`config.mk`:
```
export PLATFORM = ihp-sg13g2
export DESIGN_NAME = dl_adder_arb
export DESIGN_NICKNAME = d
export VERILOG_FILES = /design/src/rtl/dl_adder_arb.sv
export SDC_FILE = /design/constraint.sdc
export NUM_CORES = 1
export LEC_CHECK = 0
export BUFFER_PORTS_ARGS = -buffer_cell sg13g2_buf_2
export CORE_UTILIZATION = 51
export CTS_BUF_LIST = sg13g2_buf_2 sg13g2_buf_4 sg13g2_buf_8
export CTS_CLUSTER_SIZE = 5
export DETAILED_ROUTE_END_ITERATION = 16
export GPL_ROUTABILITY_DRIVEN = 1
export GPL_TIMING_DRIVEN = 0
export PLACE_DENSITY = 0.81
export REMOVE_ABC_BUFFERS = 1
export SLEW_MARGIN = 15
export SYNTH_ARGS = -nofsm -noshare
export SYNTH_HDL_FRONTEND = slang
export SYNTH_SLANG_ARGS = --single-unit
export TNS_END_PERCENT = 100
```
`constraint.sdc`:
```
create_clock -name clk -period 3.7 [get_ports clk]
set_clock_uncertainty 0.2 [all_clocks]
set_input_delay 0.74 -clock clk [delete_from_list [all_inputs] [get_ports clk]]
set_output_delay 0.74 -clock clk [all_outputs]
set_load 0.01 [all_outputs]
```
`src/rtl/dl_adder_arb.sv`:
```
// dl_adder_arb: round-robin arbiter sharing one NUM_BITS adder among NUM_REQ
// requesters. One request is granted per cycle. The sum and carry-out are
// registered and returned on a single response channel tagged with the
// requester index.
//
// Optional feature macro: DL_ADDER_ARB_OVF_STICKY_EN
//   When defined, adds ovf_clr (in) and ovf_sticky[NUM_REQ] (out). These are
//   per-requester sticky carry-out flags.
//
// Ports:
//   clk, rst_n            clock, asynchronous active-low reset
//   req_valid[NUM_REQ]    per-requester request valid
//   req_ready[NUM_REQ]    per-requester accept (combinational, one-hot or zero)
//   req_a/req_b           packed operands, requester i at [i*NUM_BITS +: NUM_BITS]
//   rsp_valid/rsp_ready   response handshake
//   rsp_sum, rsp_cout     registered a+b and its unsigned carry-out
//   rsp_id                index of the requester that produced the response
module dl_adder_arb #(
  parameter int unsigned NUM_BITS = 32,
  parameter int unsigned NUM_REQ  = 4,
  localparam int unsigned ID_BITS = (NUM_REQ > 2) ? $clog2(NUM_REQ) : 1
) (
  input  logic                        clk,
  input  logic                        rst_n,
  input  logic [NUM_REQ-1:0]          req_valid,
  output logic [NUM_REQ-1:0]          req_ready,
  input  logic [NUM_REQ*NUM_BITS-1:0] req_a,
  input  logic [NUM_REQ*NUM_BITS-1:0] req_b,
  output logic                        rsp_valid,
  input  logic                        rsp_ready,
  output logic [NUM_BITS-1:0]         rsp_sum,
  output logic                        rsp_cout,
  output logic [ID_BITS-1:0]          rsp_id
`ifdef DL_ADDER_ARB_OVF_STICKY_EN
  ,
  input  logic                        ovf_clr,
  output logic [NUM_REQ-1:0]          ovf_sticky
`endif
);

  logic [ID_BITS-1:0]  ptr;
  logic [ID_BITS-1:0]  win;
  logic                found;
  logic                can_accept;
  logic                xfer;
  logic [NUM_BITS-1:0] a_sel;
  logic [NUM_BITS-1:0] b_sel;
  logic [NUM_BITS-1:0] sum_c;
  logic                cout_c;

  // Rotating priority search. The first pass covers indices >= ptr. The
  // second pass wraps around to the lowest set index.
  always_comb begin
    found = 1'b0;
    win   = '0;
    for (int i = 0; i < NUM_REQ; i++) begin
      if (!found && req_valid[i] && (ID_BITS'(i) >= ptr)) begin
        found = 1'b1;
        win   = ID_BITS'(i);
      end
    end
    for (int i = 0; i < NUM_REQ; i++) begin
      if (!found && req_valid[i]) begin
        found = 1'b1;
        win   = ID_BITS'(i);
      end
    end
  end

  // Accept only when the output slot is empty or being drained this cycle.
  // The rst_n term keeps req_ready low while reset is asserted.
  assign can_accept = !rsp_valid || rsp_ready;
  assign xfer       = found && can_accept && rst_n;

  // One-hot grant, and operand mux for the winner.
  always_comb begin
    req_ready = '0;
    a_sel     = '0;
    b_sel     = '0;
    for (int i = 0; i < NUM_REQ; i++) begin
      if (win == ID_BITS'(i)) begin
        req_ready[i] = xfer;
        a_sel        = req_a[i*NUM_BITS +: NUM_BITS];
        b_sel        = req_b[i*NUM_BITS +: NUM_BITS];
      end
    end
  end

  // Shared adder. The extra top bit is the unsigned carry-out.
  assign {cout_c, sum_c} = {1'b0, a_sel} + {1'b0, b_sel};

  // Round-robin pointer. It wraps at NUM_REQ, not at 2^ID_BITS.
  always_ff @(posedge clk or negedge rst_n) begin
    if (!rst_n) begin
      ptr <= '0;
    end else if (xfer) begin
      ptr <= (win == ID_BITS'(NUM_REQ - 1)) ? '0 : win + ID_BITS'(1);
    end
  end

  // One-entry response register. A load overwrites the slot; a pop without
  // a load clears valid and leaves the payload as it was.
  always_ff @(posedge clk or negedge rst_n) begin
    if (!rst_n) begin
      rsp_valid <= 1'b0;
      rsp_sum   <= '0;
      rsp_cout  <= 1'b0;
      rsp_id    <= '0;
    end else if (xfer) begin
      rsp_valid <= 1'b1;
      rsp_sum   <= sum_c;
      rsp_cout  <= cout_c;
      rsp_id    <= win;
    end else if (rsp_ready) begin
      rsp_valid <= 1'b0;
    end
  end

`ifdef DL_ADDER_ARB_OVF_STICKY_EN
  // Sticky carry flags. A set in the same cycle wins over a clear.
  always_ff @(posedge clk or negedge rst_n) begin
    if (!rst_n) begin
      ovf_sticky <= '0;
    end else begin
      ovf_sticky <= (ovf_clr ? '0 : ovf_sticky) | (cout_c ? req_ready : '0);
    end
  end
`endif

endmodule

```
==> impl_metrics.ini, run 1 <==
[logic_synthesis]
synth_top_area_share_pct = 18.6
synth_area_mm2 = 0.0100
yosysSeqAreaShare_pct = 18.6
synth_most_common_cell = nand2_1
synthDistinctLibCells = 29
synth-simple-area-share_pct = 36.6
yosysWarningCount = 1
synth-seq-cells = 38
netlist_instances = 905
synthTopCellsByCount = nand2_1, o21ai_1, nand3_1
yosysTopAreaCell = dfrbpq_1
synth_xor_area_share_pct = 6.51
synthMuxAreaShare_pct = 1.27
synth_compound_area_share_pct = 27.8
postSynthAreaPerCell_um2 = 11.1
synth_comb_area_leader = simple AND/OR/NAND/NOR gates
synth.top_cells.by_area = dfrbpq_1, o21ai_1, nand2_1
synth_ff_type = dfrbpq_1

[global_route]
grt_max_degree = 9
antenna_found_initial = 0
grt_pass1_vias = 7941
grtUsagemetal4_pct = 2.51
grt_util_metal3_pct = 22.8
top_usage_layer = Metal2
grtUsageTotal_pct = 15.7
grt.metal2_usage_pct = 39.8
gr-total-overflow = 0
grt_pass1_wl_um = 55200

[worst_hold_path]
hold_path_depth = 2
hold_path.class = reg2reg

[die]
die_w_um = 175
rows = 36
taps = 0
start_util_pct = 52.8
core_region_area_mm2 = 0.0190
die_h_um = 175
dieArea_mm2 = 0.0307
ios = 303

[clock_network]
clkLatencyLatePin_ns = 0.17
root_buffer = buf_8
cts_max_level = 3
tritoncts = built
numCtsBuffers = 9
cts_max_path_buffers = 2
path_clk_slew_ns = 0.03
cts_sinks = 38

[timing]
timing.fmax_mhz = 261
worst_pin_slew_ns = 0.448
min_period_ns = 3.83
rsz0062_at_grt = true
slew-limit-headroom_pct = 82.1
fin_tns_setup_ns = -0.548
setup_viol = 8
maxSlewViolCount = 0
setup_ws_ns = -0.134
fin_crit_sh_pct = 104
hold_violations = 0
drv_fanout = 0

[placement]
dpl.cell_count = 1213
pre_cts_slack_ns = -1.24
port_buffers = 302
place_congestion = 0.608
post-dp-hpwl_um = 28600

[pwr]
pwr-share-comb_pct = 62.7
clkPwrFrac_pct = 9.6
peakVddDrop_v = 0.00455
p_total_mw = 3.12
cellPowerDensity_mw_per_mm2 = 218
pwr-share-seq_pct = 27.6
switchingPower_mw = 1.23
intPower_mw = 1.88
leakage_nw = 393
sw_frac_of_total_pct = 39.5

[routing]
wl_metal4_um = 3960
dr.pass1.iters = 5
drt_wl_total_um = 36900
drtIter0Drc = 546
vias = 8340
drc_errors = 0
routedWlPerCell_um = 27.7
dr_wl_metal3_um = 15400
antenna_left = 0
via_per_inst = 6.27
drt-metal2-wl_um = 17400

[layout]
nets = 1593
final_layout_size_suffix_gt1_share_pct = 29.9
n_antenna_cell = 0
syn_to_final_growth_pct = 42.5
final_util_pct = 75.2
final_cells = 1330
n_fill_cell = 976

[critical_path]
path_max_fanout = 8
rr_worst_depth = 25
cp_data_arrival_time_ns = 3.67
critPathKind = in2reg
worstPathRequired_ns = 3.53
crit_path_start_kind = primary input
setup.worst_path.end_class = flip-flop

[run]
drv_cap = 0

[outcome]
status = finished with violations
violations = setup timing
[stage by stage]
| stage | hold WS [ns] | instance area (µm²) |
|---|---|---|
| after floorplan | 0.0872 | 9360 |
| after global placement | 0.0706 | 12100 |
| after detailed placement | 0.0753 | 12700 |
| after CTS | 0.0833 | 14100 |
| after global routing | 0.0910 | 14300 |
| final | 0.0794 | 14300 |
[flip-flops by register name, indices dropped and copies added (netlist names)]
name and flops:
ptr 2, rsp_cout 1, rsp_id 2, rsp_sum 32
rsp_valid 1
[cell families (layout without fill, tap and decap cells)]
family / count (synthesis) / count (layout)
xor gates and xnor gates: 45 / 45
muxes: 7 / 7
buffers and inverters: 126 / 551
and+or+nand+nor: 416 / 416
AOI/OAI and AO/OA: 273 / 273
DFF: 38 / 38
[path summary, 6_finish.rpt]
path / start / end / slack [ns]
min in group asynchronous: rst_n / rsp_sum[7]$_DFFE_PN0P_ / 0.77
max in group asynchronous: rst_n / rsp_sum[30]$_DFFE_PN0P_ / 2.14
worst min register to register: rsp_sum[28]$_DFFE_PN0P_ / rsp_sum[28]$_DFFE_PN0P_ / 0.08
worst min-delay path: rsp_sum[28]$_DFFE_PN0P_ / rsp_sum[28]$_DFFE_PN0P_ / 0.08
worst max register to register: ptr[1]$_DFFE_PN0P_ / rsp_sum[30]$_DFFE_PN0P_ / -0.05
worst max-delay path: req_valid[0] / rsp_sum[31]$_DFFE_PN0P_ / -0.13
[placed cells by master (no fill, tap or decap)]
cell / instances
buf_1: 129
a21oi_1: 44
nand3_1: 70
nor4_1: 3
nand2_1: 129
or2_2: 2
buf_2: 337
or3_1: 3
mux2_1: 7
a21o_2: 1
buf_8: 22
o21ai_1: 113
nor3_2: 4
nand2_2: 2
and2_1: 25
buf_16: 3
dfrbpq_1: 38
or2_1: 7
a21o_1: 16
buf_4: 11
xor2_1: 15
and3_1: 13
nand4_1: 23
nor3_1: 15
nand2b_1: 52
nand2b_2: 1
nor2b_1: 11
a221oi_1: 27
a22oi_1: 61
nor2_1: 33
xnor2_1: 30
and4_1: 10
and2_2: 2
nand3b_1: 9
a21oi_2: 11
inv_1: 49
nor2_2: 2
[power groups by stage]
stage | clock [mW] | combinational (mW) | sequential (mW)
detailed placement | 0 | 1.62 | 0.864
CTS | 0.298 | 1.84 | 0.861
global placement | 0 | 1.60 | 0.860
global route | 0.319 | 2.15 | 0.874
floorplan | 0 | 1.05 | 0.894
finish | 0.300 | 1.95 | 0.862
[cell type report]
type / count / area, µm² / share of cell area [%]
clock buffers: 9 / 212 / 1.48
multi-input cells: 741 / 7360 / 51.5
repair buffers: 493 / 4600 / 32.1
inverters: 47 / 256 / 1.79
clock inverters: 2 / 10.9 / 0.0762
flip-flops and latches: 38 / 1860 / 13.0
[critical path, stage by stage]
cell      delay (ns)
buf_2           0.10
nor2b_1         0.09
o21ai_1         0.11
buf_4           0.15
buf_4           0.14
buf_2           0.15
a22oi_1         0.15
buf_1           0.11
and2_1          0.07
a22oi_1         0.11
a221oi_1        0.13
buf_1           0.10
o21ai_1         0.15
nand3_1         0.21
a21o_1          0.18
a221oi_1        0.14
buf_2           0.14
a21oi_2         0.05
nor3_2          0.10
o21ai_1         0.12
nand4_1         0.08
nand3_1         0.13
xnor2_1         0.12
o21ai_1         0.10
[timing repair]
action / CTS / global route
pin swaps: 49 / 59
endpoints found under the setup margin: 26 / 21
hold buffers: 0 / 0
setup buffers: 97 / 38
endpoints found under the hold margin: 0 / 0
gates resized for setup: 87 / 30
[layer usage]
metal / part of all wire [%] / vias up
Metal1: - / 4072
Metal2: 47 / 3741
Metal3: 42 / 522
Metal4: 11 / 5
Metal5: 0.11 / -
Power figures use the tool's default switching activity.
==> run 2, diff against run 1 <==
--- a/config.mk
+++ b/config.mk
@@ -5,7 +5,7 @@
 export SDC_FILE = /design/constraint.sdc
 export NUM_CORES = 1
 export LEC_CHECK = 0
-export BUFFER_PORTS_ARGS = -buffer_cell sg13g2_buf_2
+export BUFFER_PORTS_ARGS = -buffer_cell sg13g2_buf_4
 export CORE_UTILIZATION = 51
 export CTS_BUF_LIST = sg13g2_buf_2 sg13g2_buf_4 sg13g2_buf_8
 export CTS_CLUSTER_SIZE = 5
==> run 2 against run 1 <==
The flow still finishes with violations (setup timing). Cell area rose by 13%. Die area stayed put. Routed wire length is 9.6% higher. Hold slack improved by 0.0042 ns. Non-clock buffer count down 18. Critical path type unchanged. Sequential power grew 1%. Global-route usage rose by 0.12 points. Core utilization grew 9.8 points. Combinational power grew 9.7%.
==> impl_metrics.ini, run 2 (same netlist as run 1, synthesis figures left out) <==
[pwr]
pwr-share-comb_pct = 64.4
peakVddDrop_v = 0.00300
pwr-share-seq_pct = 26.3
switchingPower_mw = 1.29
clkPwrFrac_pct = 9.2
sw_frac_of_total_pct = 38.8
leakage_nw = 343
p_total_mw = 3.32
intPower_mw = 2.03
cellPowerDensity_mw_per_mm2 = 205

[critical_path]
setup.worst_path.end_class = flip-flop
reg2reg_setup_slack_ns = -0.15
crit_path_start_kind = primary input
cp_data_arrival_time_ns = 3.79
r2r-end = rsp_sum[31]$_DFFE_PN0P_
regToRegStartpoint = ptr[1]$_DFFE_PN0P_
rr_worst_depth = 24
critPathKind = in2reg
worstPathRequired_ns = 3.54
crit_end = rsp_sum[31]$_DFFE_PN0P_
crit_path_start = req_valid[3]
path_max_fanout = 8

[routing]
drtIter0Drc = 869
drc_errors = 0
vias = 8738
via_per_inst = 6.66
antenna_left = 0
dr.pass1.iters = 5
drt_wl_total_um = 40400
routedWlPerCell_um = 30.8

[die]
ios = 303
dieArea_mm2 = 0.0307
taps = 0
die_w_um = 175
core_region_area_mm2 = 0.0190
rows = 36
die_h_um = 175
start_util_pct = 52.8

[layout]
n_fill_cell = 767
n_antenna_cell = 0
regMostFlops = rsp_sum
multi_input_area_mm2 = 0.00739
fin_area_mm2 = 0.0162
final_util_pct = 85.0
reg_top3 = rsp_sum (32), ptr (2), rsp_id (2)
final_cell_mix = buf_4, nand2_1, o21ai_1
final_layout_size_suffix_gt1_share_pct = 30.5
syn_to_final_growth_pct = 61.0
layout_commonest_cell = buf_4
nets = 1575
largest_register_ffs = 32
seq_area_mm2 = 0.00186

[timing]
timing.fmax_mhz = 253
drv_fanout = 0
fin_crit_sh_pct = 107
min_period_ns = 3.95
hold_violations = 0
setup_viol = 12
fin_tns_setup_ns = -1.54
maxSlewViolCount = 0
slew-limit-headroom_pct = 82.2
setup_ws_ns = -0.250
rsz0062_at_grt = true
worst_pin_slew_ns = 0.447

[placement]
place_congestion = 0.609
place_area_mm2 = 0.0144
post-dp-hpwl_um = 29800
port_buffers = 302

[clock_network]
cts_max_path_buffers = 2
tritoncts = built
clkLatencyLatePin_ns = 0.17
cts_max_level = 3
root_buffer = buf_8
cts_sinks = 38
path_clk_slew_ns = 0.03
numCtsBuffers = 9
ctsHoldBuffers = 0

[outcome]
status = finished with violations
violations = setup timing

[global_route]
grt_max_degree = 9
antenna_found_initial = 0
grt_pass1_vias = 7912
gr-total-overflow = 0
grt_pass1_wl_um = 55500
grtUsageTotal_pct = 15.8

[worst_hold_path]
hold_path.class = reg2reg
hp-start = rsp_sum[1]$_DFFE_PN0P_

[run]
drv_cap = 0
## run 2: layout make-up
| cell class | count | share of cell area [%] |
|---|---|---|
| clock buffers | 9 | 1.31 |
| inverters | 47 | 1.58 |
| repair buffers | 475 | 39.8 |
| multi-input cells | 741 | 45.7 |
| clock inverters | 2 | 0.0674 |
| flip-flops and latches | 38 | 11.5 |
## run 2: power groups by stage
stage / combinational, mW / sequential [mW] / clock [mW]
after floorplan: 1.05 / 0.894 / 0
after global placement: 1.74 / 0.868 / 0
after detailed placement: 1.77 / 0.875 / 0
after CTS: 1.92 / 0.871 / 0.302
after global routing: 2.30 / 0.884 / 0.324
final: 2.14 / 0.874 / 0.306
## run 2: what timing repair did
action / 4_1_cts / 5_1_grt
setup buffers: 48 / 45
gates resized for setup: 102 / 49
endpoints found under the setup margin: 27 / 19
pin swaps: 38 / 61
endpoints found under the hold margin: 0 / 0
gates cloned: 0 / 0
## run 2: worst min path at each step
stage,end,cells after the start
finish,rsp_sum[1]$_DFFE_PN0P_,2
global route,rsp_sum[13]$_DFFE_PN0P_,2
CTS,rsp_sum[8]$_DFFE_PN0P_,2
detailed placement,rsp_sum[8]$_DFFE_PN0P_,2
global placement,rsp_sum[15]$_DFFE_PN0P_,2
floorplan,rsp_sum[0]$_DFFE_PN0P_,2
## run 2: critical path, cell delays in order
cell      delay, ns
buf_16         0.06
or2_2          0.17
a221oi_1       0.17
buf_2          0.14
buf_8          0.09
buf_16         0.07
buf_16         0.07
a22oi_1        0.13
a22oi_1        0.19
a221oi_1       0.13
nand3b_1       0.20
o21ai_1        0.18
nand3_1        0.20
a21o_1         0.18
a221oi_1       0.14
buf_2          0.14
buf_1          0.08
o21ai_1        0.07
nand3_1        0.09
o21ai_1        0.11
nand4_1        0.08
nand3_1        0.15
xnor2_1        0.13
o21ai_1        0.09
## run 2: routing by layer
layer	vias to the layer above	global-route usage (%)	routed length [µm]
Metal2	3994	39.6	18400
Metal4	24	1.90	5290
Metal3	670	23.8	16600
Metal5	-	0	132
Metal1	4050	-	-
## run 2: stage by stage
stage,setup slack [ns],hold slack (ns),cells
4_1_cts,-0.00959,0.0861,1269
5_1_grt,-0.428,0.102,1312
3_5_place_dp,-1.33,0.0783,1215
3_3_place_gp,-4.15,0.0737,1128
2_1_floorplan,-1.79,0.0872,826
6_report,-0.250,0.0836,1312
==> run 3, diff against run 2 <==
--- a/config.mk
+++ b/config.mk
@@ -12,9 +12,9 @@
 export DETAILED_ROUTE_END_ITERATION = 16
 export GPL_ROUTABILITY_DRIVEN = 1
 export GPL_TIMING_DRIVEN = 0
-export PLACE_DENSITY = 0.81
+export PLACE_DENSITY = 0.88
 export REMOVE_ABC_BUFFERS = 1
-export SLEW_MARGIN = 15
+export SLEW_MARGIN = 30
 export SYNTH_ARGS = -nofsm -noshare
 export SYNTH_HDL_FRONTEND = slang
 export SYNTH_SLANG_ARGS = --single-unit
==> run 3 against run 2 <==
Final cell count grew 0.99%. Cell area shrank 1.6%. Sequential cell count unchanged. Maximum frequency grew 2.9%. Total power decreased by 1.9%. Sequential share of layout area rose by 0.18 points. Combinational power shrank 2%. Sequential power decreased by 0.8%. The run still ends with setup timing unresolved. Critical endpoint is now rsp_sum[7]$_DFFE_PN0P_. Global-route usage hardly changed.
==> impl_metrics.ini, run 3 (same netlist as run 1, synthesis figures left out) <==
[timing]
fin_crit_sh_pct = 104
timing.fmax_mhz = 261
worst_pin_slew_ns = 0.435
drv_fanout = 0
maxSlewViolCount = 0
hold_violations = 0
min_period_ns = 3.84
setup_viol = 9
rsz0062_at_grt = true
setup_ws_ns = -0.138
slew-limit-headroom_pct = 82.7

[clock_network]
ctsHoldBuffers = 0
path_clk_slew_ns = 0.03
cts_max_path_buffers = 2
cts_max_level = 3
numCtsBuffers = 9
root_buffer = buf_8
tritoncts = built
cts_sinks = 38
clkLatencyLatePin_ns = 0.17

[global_route]
gr-total-overflow = 0
grtUsagemetal4_pct = 2.02
grtUsageTotal_pct = 15.8
grt_pass1_vias = 7869
grt.metal2_usage_pct = 39.9
grt_util_metal3_pct = 23.4
top_usage_layer = Metal2
grt_pass1_wl_um = 55700
antenna_found_initial = 0
grt_max_degree = 9

[die]
dieArea_mm2 = 0.0307
ios = 303
core_region_area_mm2 = 0.0190
die_w_um = 175
rows = 36
start_util_pct = 52.8
taps = 0
die_h_um = 175

[run]
drv_cap = 0

[layout]
fin_area_mm2 = 0.0159
final_cells = 1325
n_fill_cell = 787
largest_register_ffs = 32
syn_to_final_growth_pct = 58.5
layout_commonest_cell = buf_4
reg_top3 = rsp_sum (32), ptr (2), rsp_id (2)
regMostFlops = rsp_sum
n_antenna_cell = 0
nets = 1588
seq_area_mm2 = 0.00186
multi_input_area_mm2 = 0.00739
final_cell_mix = buf_4, buf_1, nand2_1
final_layout_size_suffix_gt1_share_pct = 29.9

[worst_hold_path]
hold_path.class = reg2reg
hp-start = rsp_sum[10]$_DFFE_PN0P_
hold_path_depth = 2

[routing]
antenna_left = 0
drc_errors = 0
drt_wl_total_um = 37900
drtIter0Drc = 771
routedWlPerCell_um = 28.6
via_per_inst = 6.44
vias = 8532
dr.pass1.iters = 4

[critical_path]
setup.worst_path.end_class = flip-flop
path_max_fanout = 8
cp_slowest_cell = a221oi_1
crit_path_start_kind = primary input
crit_path_start = req_valid[3]
max_stage_delay_ns = 0.26
cp_data_arrival_time_ns = 3.68
rr_worst_depth = 27
cp.depth = 30
path_common_cell = buf_1
crit_family = buffers and inverters
crit_buf_inv = 18
worstPathRequired_ns = 3.54
regToRegStartpoint = ptr[1]$_DFFE_PN0P_
critPathKind = in2reg

[pwr]
leakage_nw = 349
cellPowerDensity_mw_per_mm2 = 205
peakVddDrop_v = 0.00609

[placement]
place_area_mm2 = 0.0144
dpl.cell_count = 1217
port_buffers = 302
post-dp-hpwl_um = 30100
place_congestion = 0.622

[outcome]
violations = setup timing
status = finished with violations
==> run 3: cell types whose count changed in the layout (fill, tap and decap cells not counted), sizes merged <==
cell / before / now
buf: 484 / 497
==> run 3: worst paths after layout <==
kind | endpoint | slack (ns)
max | rsp_sum[7]$_DFFE_PN0P_ | -0.14
min | rsp_sum[10]$_DFFE_PN0P_ | 0.08
max reg2reg | rsp_sum[7]$_DFFE_PN0P_ | 0.06
min reg2reg | rsp_sum[10]$_DFFE_PN0P_ | 0.08
max in group asynchronous | rsp_cout$_DFFE_PN0P_ | 1.93
min in group asynchronous | rsp_sum[5]$_DFFE_PN0P_ | 0.76
==> run 3: where the power goes <==
part / switching [mW] / internal (mW)
sequential: 0.0640 / 0.803
clock: 0.119 / 0.180
combinational: 1.06 / 1.02
==> run 3: through the flow <==
step                hold slack (ns)  utilization [%]  worst slack [ns]  power, mW  setup TNS (ns)
detailed placement           0.0780             75.7             -1.58       2.64          -25.59
finish                       0.0825             83.7            -0.138       3.26          -0.788
global route                 0.0990             83.7            -0.335       3.45           -3.19
global placement             0.0737             72.3             -4.16       2.59         -122.42
floorplan                    0.0872                -             -1.79       1.95          -42.89
CTS                          0.0862             81.3           -0.0160       3.11         -0.0160
==> run 3: area by class of cell <==
| type | instances | share of cell area, % |
|---|---|---|
| clock buffers | 9 | 1.33 |
| clock inverters | 2 | 0.0684 |
| inverters | 47 | 1.61 |
| multi-input cells | 741 | 46.4 |
| flip-flops and latches | 38 | 11.7 |
| repair buffers | 488 | 38.8 |
==> run 3: per-layer routing <==
| layer | vias up | routed length, µm |
|---|---|---|
| Metal3 | 525 | 15800 |
| Metal5 | - | 24 |
| Metal4 | 8 | 3830 |
| Metal1 | 4073 | - |
| Metal2 | 3926 | 18300 |
==> run 3: what timing repair did <==
action	in CTS	in global routing
cloned	0	0
gates resized for setup	84	36
endpoints found under the setup margin	27	17
setup buffers	67	42
pin swaps	48	44
==> run 3: worst min-delay path, stage by stage, from the launching register on <==
cell and delay [ns]:
dfrbpq_1 0.18, nand2_1 0.04, o21ai_1 0.04
